`config.mk`:
```
export PLATFORM = asap7
export DESIGN_NAME = exe_stage_pipe
export DESIGN_NICKNAME = d
export VERILOG_FILES = /design/src/rtl/exe_pkg.sv /design/src/rtl/exe_stage_pipe_seq_mul.sv /design/src/rtl/exe_stage_pipe.sv
export SDC_FILE = /design/constraint.sdc
export NUM_CORES = 1
export LEC_CHECK = 0
export BUFFER_PORTS_ARGS = -buffer_cell BUFx2_ASAP7_75t_R
export CAP_MARGIN = 0
export CELL_PAD_IN_SITES_DETAIL_PLACEMENT = 0
export CELL_PAD_IN_SITES_GLOBAL_PLACEMENT = 1
export CORE_MARGIN = 1
export CORE_UTILIZATION = 40
export CORNER = BC
export DETAILED_ROUTE_END_ITERATION = 6
export PLACE_DENSITY = 0.88
export SLEW_MARGIN = 10
export SYNTH_ARGS = -nofsm -noshare
export SYNTH_HDL_FRONTEND = slang
export SYNTH_SLANG_ARGS = --single-unit
export TNS_END_PERCENT = 50
```
`constraint.sdc`:
```
# times in ps, capacitances in fF
create_clock -name clk -period 380 [get_ports clk]
set_input_delay 19 -clock clk [delete_from_list [all_inputs] [get_ports clk]]
set_output_delay 19 -clock clk [all_outputs]
set_load 1 [all_outputs]
```
`src/rtl/exe_pkg.sv`:
```
// Shared definitions for the execute stage: command encoding and stage FSM states.
package exe_pkg;

  localparam int EXE_CMD_LEN = 4;

  typedef enum logic [EXE_CMD_LEN-1:0] {
    CMD_NOP = 4'd0,
    CMD_ADD = 4'd1,
    CMD_SUB = 4'd2,
    CMD_AND = 4'd3,
    CMD_OR  = 4'd4,
    CMD_XOR = 4'd5,
    CMD_SHL = 4'd6,
    CMD_SHR = 4'd7,
    CMD_MOV = 4'd8,
    CMD_MUL = 4'd9,
    CMD_IN  = 4'd10,
    CMD_OUT = 4'd11
  } exe_cmd_t;

  typedef enum logic [1:0] {
    IDLE,
    MUL_BUSY,
    DONE
  } exe_state_t;

endpackage

```
`src/rtl/exe_stage_pipe_seq_mul.sv`:
```
// Iterative shift-add multiplier: one multiplier bit per cycle, LSB first,
// keeps only the low WIDTH bits of the product.
module seq_mul #(
  parameter int WIDTH = 16
) (
  input  logic             clk,
  input  logic             srst,
  input  logic             start,
  input  logic [WIDTH-1:0] a,
  input  logic [WIDTH-1:0] b,
  output logic             busy,
  output logic             done,
  output logic [WIDTH-1:0] product
);

  localparam int CW = $clog2(WIDTH);

  logic [WIDTH-1:0] acc_reg;
  logic [WIDTH-1:0] mcand_reg;
  logic [WIDTH-1:0] mplier_reg;
  logic [CW-1:0]    count_reg;
  logic             busy_reg;

  // done marks the cycle in which the final partial product is added
  assign done    = busy_reg && (count_reg == CW'(WIDTH - 1));
  assign busy    = busy_reg;
  assign product = acc_reg;

  always_ff @(posedge clk) begin
    if (srst) begin
      acc_reg    <= '0;
      mcand_reg  <= '0;
      mplier_reg <= '0;
      count_reg  <= '0;
      busy_reg   <= 1'b0;
    end else if (start) begin
      acc_reg    <= '0;
      mcand_reg  <= a;
      mplier_reg <= b;
      count_reg  <= '0;
      busy_reg   <= 1'b1;
    end else if (busy_reg) begin
      if (mplier_reg[0]) acc_reg <= acc_reg + mcand_reg;
      mcand_reg  <= mcand_reg << 1;
      mplier_reg <= mplier_reg >> 1;
      if (done) begin
        busy_reg  <= 1'b0;
        count_reg <= '0;
      end else begin
        count_reg <= count_reg + CW'(1);
      end
    end
  end

endmodule

```
`src/rtl/exe_stage_pipe.sv`:
```
// Registered execute stage: ALU, branch-target add, SW/LED ops, optional
// iterative multiplier, single EX/WB output slot with valid/ready and flush.
module exe_stage_pipe
  import exe_pkg::*;
#(
  parameter int WIDTH      = 16,
  parameter int REG_ADDR_W = 3,
  parameter int LED_W      = 16,
  parameter int MUL_EN     = 1
) (
  input  logic                   clk,
  input  logic                   Reset,
  input  logic                   in_valid,
  output logic                   in_ready,
  input  logic                   ImSel,
  input  logic [EXE_CMD_LEN-1:0] EXE_CMD,
  input  logic                   Reg_W_EN_IN,
  input  logic                   BranchTK_IN,
  input  logic [WIDTH-1:0]       RD1,
  input  logic [WIDTH-1:0]       RD2,
  input  logic [WIDTH-1:0]       IMMG,
  input  logic [WIDTH-1:0]       PC,
  input  logic [WIDTH-1:0]       Instruction,
  input  logic [WIDTH-1:0]       SW,
  input  logic                   Flush,
  output logic                   out_valid,
  input  logic                   out_ready,
  output logic [WIDTH-1:0]       Wdata,
  output logic [WIDTH-1:0]       Broffset,
  output logic [REG_ADDR_W-1:0]  Rd,
  output logic                   Reg_W_EN,
  output logic                   BranchTK,
  output logic [LED_W-1:0]       LED
);

  localparam int SH_W = $clog2(WIDTH);

  exe_state_t state_reg, state_next;

  logic                  out_valid_reg;
  logic [WIDTH-1:0]      wdata_reg, broffset_reg;
  logic [REG_ADDR_W-1:0] rd_reg;
  logic                  wen_reg, br_reg;
  logic [WIDTH-1:0]      p_broffset_reg;
  logic [REG_ADDR_W-1:0] p_rd_reg;
  logic                  p_wen_reg, p_br_reg;
  logic [LED_W-1:0]      led_reg;

  logic [WIDTH-1:0] alu_b, alu_y, br_sum, mul_product;
  logic             wen_op, slot_free, accept, pop, is_mul, mul_start;
  logic             mul_busy, mul_done, mul_clr, load_mul;
  logic             unused_bits;

  assign alu_b     = ImSel ? IMMG : RD2;
  assign br_sum    = PC + IMMG;
  assign slot_free = !out_valid_reg || out_ready;
  assign in_ready  = (state_reg == IDLE) && !mul_busy && slot_free && !Flush;
  assign accept    = in_valid && in_ready;
  assign pop       = out_valid_reg && out_ready;
  assign is_mul    = (MUL_EN != 0) && (EXE_CMD == CMD_MUL);
  assign mul_start = accept && is_mul;
  assign mul_clr   = Reset || Flush;
  assign load_mul  = (state_reg == DONE) && slot_free && !Flush;
  assign unused_bits = ^Instruction[WIDTH-1:REG_ADDR_W];

  generate
    if (MUL_EN != 0) begin : g_mul
      seq_mul #(.WIDTH(WIDTH)) u_mul (
        .clk     (clk),
        .srst    (mul_clr),
        .start   (mul_start),
        .a       (RD1),
        .b       (alu_b),
        .busy    (mul_busy),
        .done    (mul_done),
        .product (mul_product)
      );
    end else begin : g_no_mul
      assign mul_busy    = 1'b0;
      assign mul_done    = 1'b0;
      assign mul_product = '0;
    end
  endgenerate

  always_comb begin
    alu_y  = '0;
    wen_op = Reg_W_EN_IN;
    case (EXE_CMD)
      CMD_ADD: alu_y = RD1 + alu_b;
      CMD_SUB: alu_y = RD1 - alu_b;
      CMD_AND: alu_y = RD1 & alu_b;
      CMD_OR:  alu_y = RD1 | alu_b;
      CMD_XOR: alu_y = RD1 ^ alu_b;
      CMD_SHL: alu_y = RD1 << alu_b[SH_W-1:0];
      CMD_SHR: alu_y = RD1 >> alu_b[SH_W-1:0];
      CMD_MOV: alu_y = alu_b;
      CMD_IN:  alu_y = SW;
      CMD_OUT: alu_y = RD1;
      // only reached here when the multiplier is absent
      CMD_MUL: wen_op = 1'b0;
      default: alu_y = '0;
    endcase
  end

  always_comb begin
    state_next = state_reg;
    case (state_reg)
      IDLE:     if (mul_start) state_next = MUL_BUSY;
      MUL_BUSY: if (mul_done)  state_next = DONE;
      DONE:     if (slot_free) state_next = IDLE;
      default:  state_next = IDLE;
    endcase
    if (Flush) state_next = IDLE;
  end

  always_ff @(posedge clk) begin
    if (Reset) begin
      state_reg      <= IDLE;
      out_valid_reg  <= 1'b0;
      wdata_reg      <= '0;
      broffset_reg   <= '0;
      rd_reg         <= '0;
      wen_reg        <= 1'b0;
      br_reg         <= 1'b0;
      p_broffset_reg <= '0;
      p_rd_reg       <= '0;
      p_wen_reg      <= 1'b0;
      p_br_reg       <= 1'b0;
      led_reg        <= '0;
    end else begin
      state_reg <= state_next;
      if (accept && (EXE_CMD == CMD_OUT)) led_reg <= RD1[LED_W-1:0];
      // multiply side-band is parked until the product is ready
      if (mul_start) begin
        p_broffset_reg <= br_sum;
        p_rd_reg       <= Instruction[REG_ADDR_W-1:0];
        p_wen_reg      <= Reg_W_EN_IN;
        p_br_reg       <= BranchTK_IN;
      end
      if (Flush) begin
        out_valid_reg <= 1'b0;
      end else if (load_mul) begin
        out_valid_reg <= 1'b1;
        wdata_reg     <= mul_product;
        broffset_reg  <= p_broffset_reg;
        rd_reg        <= p_rd_reg;
        wen_reg       <= p_wen_reg;
        br_reg        <= p_br_reg;
      end else if (accept && !is_mul) begin
        out_valid_reg <= 1'b1;
        wdata_reg     <= alu_y;
        broffset_reg  <= br_sum;
        rd_reg        <= Instruction[REG_ADDR_W-1:0];
        wen_reg       <= wen_op;
        br_reg        <= BranchTK_IN;
      end else if (pop) begin
        out_valid_reg <= 1'b0;
      end
    end
  end

  assign out_valid = out_valid_reg;
  assign Wdata     = wdata_reg;
  assign Broffset  = broffset_reg;
  assign Rd        = rd_reg;
  assign Reg_W_EN  = out_valid_reg && wen_reg;
  assign BranchTK  = out_valid_reg && br_reg;
  assign LED       = led_reg;

endmodule

```
==> key figures <==
Layout
  – Post-route cell area: 184 um^2
  – Final Net Count: 1648
  – Layout Cells excl Fill: 1694
  – Ant diodes: 0
  – P&R area growth vs syn: 11.8%
  – Share of cells above drive strength 1: 47.3%

Floorplanning
  – Num rows: 74
  – Die W: 22.3 um
  – Die Ht: 22.3 um
  – Initial Util: 40.7%
  – Die ar.: 496 um^2
  – Core Area: 405 um^2
  – I/O Pins: 163

Placed design
  – Number of buffers added on ports: 149
  – Worst slack at placement: -18.7 ps
  – Hpwl dp: 3.48 mm
  – Gp weighted congestion: 0.620
  – Placed Area: 174 um^2
  – Placed cell count: 1621

Pwr
  – Pleak: 129 nW
  – Peak VDD IR: 4.76 mV
  – Final total power: 1.74 mW
  – Pwr dens: 9460 nW/um^2

Clocking
  – TritonCTS Buffers: 17
  – Max Root-Sink Buffers: 2
  – CTS clock-pin slew for the worst setup and hold paths: 11 ps
  – Level count of the clock H-tree: 4
  – Worst-skew pair later-pin latency: 61 ps
  – Root Driver: BUFx4
  – Clock sink total: 130
  – TritonCTS clock tree: built
  – Cts repair resizes: 0

Worst setup path
  – Arrival time worst endpoint: 433 ps
  – Max Fanout on Critical Path: 2
  – CP Capture Type: flop
  – Setup CP Type: reg -> reg
  – WP data required: 439 ps
  – Crit start category: flop

Run
  – Max_cap viols: 0

Synth
  – XOR/XNOR Fraction of Synth Area: 7.98%
  – Main synth FF type: DFFHQNx1
  – Post-synth top area cell: DFFHQNx1
  – Syn nets: 1515
  – #FFs+latches synth: 130
  – Adder-Cell Fraction of Synth Area: 3.18%
  – Post-synthesis compound-gate area fraction: 33.9%
  – Async SR Flop Fraction: 0%
  – Largest family of logic cells by synthesized area: compound AO/OA/AOI/OAI gates
  – Post-synthesis sequential area ratio: 23.0%
  – Synth warn: 1
  – Post-Syn Area: 164 um^2
  – Cells after synthesis: 1400
  – Simple-Gate Fraction of Synth Area: 23.0%
  – Mean post-synth cell area: 0.117 um^2
  – Top cells by area, synth: DFFHQNx1, AO21x1, OA211x2, AND2x2, XNOR2x2
  – Synth unique cells: 48
  – Area share of the leading cell type in the synthesized netlist: 23.0%

Timing
  – Max Clk Rate: 2670 MHz
  – Clk_skew: 3.24 ps
  – Rel. slew slack: 53.3%
  – Slew Limit Fails: 0
  – Final worst setup slack: 6.14 ps
  – Final hold viol count: 0
  – Post-layout min period: 374 ps
  – Crit share post-route: 98.4%
  – Endpoints failing setup: 0
  – Least-Margin Pin Slew: 149 ps

Worst hold path
  – Worst min path class: in -> reg

Detailed routing
  – # DRC: 0
  – M3 wire len: 2.17 mm
  – Wire per inst: 2.67 um
  – DRC marker count from the first detailed-route iteration: 464
  – Vias per Instance: 8.29
  – DR pass1 iterations: 6
  – Total wire length: 4.52 mm
  – M4 wire length: 610 um
  – Total number of vias: 14.0k
  – M2 wire length: 1.61 mm
  – DRT antenna net count: 0

Global routing
  – Gr ovfl total: 0
  – Largest net degree at the start of global routing: 55
  – First-pass GRT wire length: 6.83 mm
  – Vias in the first global route: 12.6k
  – GR Util All Layers: 10.7%

Outcome
  – Status: finished, final reports clean
where the power goes:
| part | leakage, nW | internal, mW | switching, mW |
|---|---|---|---|
| clock network | 6.11 | 0.464 | 0.219 |
| logic | 102 | 0.263 | 0.250 |
| registers | 21.4 | 0.536 | 0.00941 |
| total | 129 | 1.26 | 0.479 |
layer usage:
metal  GRT usage, %  vias to the layer above
M4             3.07                      165
M6                0                        0
M1                -                     5222
M2             24.9                     7532
M3             21.4                     1125
M7                0                        -
M5             2.36                        2
placed cells by master, fill, tap and decap left out, types with 16 or more instances in the layout:
master,Yosys,routed
NOR2x1,49,49
NAND2x1,50,50
BUFx2,112,188
BUFx3,5,47
DFFHQNx1,130,130
AND2x2,118,118
AO221x1,32,32
MAJx2,29,29
OR3x1,31,31
OR2x2,46,46
OA21x2,69,69
OAI22x1,21,21
AO21x1,162,162
XNOR2x2,57,57
INVx1,115,114
BUFx10,0,16
AND3x1,79,79
AOI21x1,34,34
OA211x2,90,90
AO32x1,26,26
OR4x1,19,19
worst paths after layout:
check	from	end	slack, ps	depth (start not counted)
setup reg to reg	g_mul.u_mul.product[0]	g_mul.u_mul.product[15]	6	16
hold / removal	RD2[6]	g_mul.u_mul.mplier_reg[6]	2	5
hold reg to reg	Broffset[13]	Broffset[13]	37	1
setup / recovery	g_mul.u_mul.product[0]	g_mul.u_mul.product[15]	6	16
what timing repair did:
item / 4_1_cts / 5_1_grt
setup buffers: 0 / 4
endpoints found under the setup margin: 0 / 1
hold buffers: 36 / 1
endpoints found under the hold margin: 38 / 1
kinds of logic (layout without fill, tap and decap cells):
logic type	after synthesis	in the layout
compound gates	497	497
buf+inv	238	384
flops	130	130
fa+ha+maj	36	36
simple gates	418	418
xor+xnor	81	81
cell type report:
class / count / area [um^2]
fill: 2057 / 221
sequential: 130 / 37.9
multi-input combinational: 1032 / 112
clock inverter: 2 / 0.146
inverter: 116 / 5.12
clock buffer: 30 / 6.31
timing repair buffer: 236 / 18.1
tap: 148 / 4.32
critical path: stages (launching register included):
cell	delay, ps
DFFHQNx1	41
NOR2x1	15
FAx1	18
INVx1	15
FAx1	21
MAJx2	29
OA221x2	23
OR2x2	18
AO221x1	25
MAJx2	22
MAJx2	21
OA21x2	18
MAJx2	22
MAJx2	22
OA21x2	13
OA211x2	25
OR4x1	23
stage by stage:
stage                     hold WS [ps]  TNS (ps)  utilization, %
after floorplan                   30.1         0               -
after global placement            36.1     -24.3            43.1
after detailed placement          36.6     -31.1            43.1
after CTS                        0.102         0            45.4
after global routing             0.974    -0.942            45.5
final                             2.25         0            45.5
cell usage after synthesis (19+ instances only):
cell type    n
MAJx2       29
INVx1      115
AOI21x1     34
DFFHQNx1   130
OAI22x1     21
AND2x2     118
NOR2x1      49
XNOR2x2     57
AND3x1      79
OR2x2       46
AO32x1      26
AO221x1     32
NAND2x1     50
OA211x2     90
OR4x1       19
OR3x1       31
AO21x1     162
OA21x2      69
BUFx2      112
Note: power is estimated with default switching activity, not from simulation.
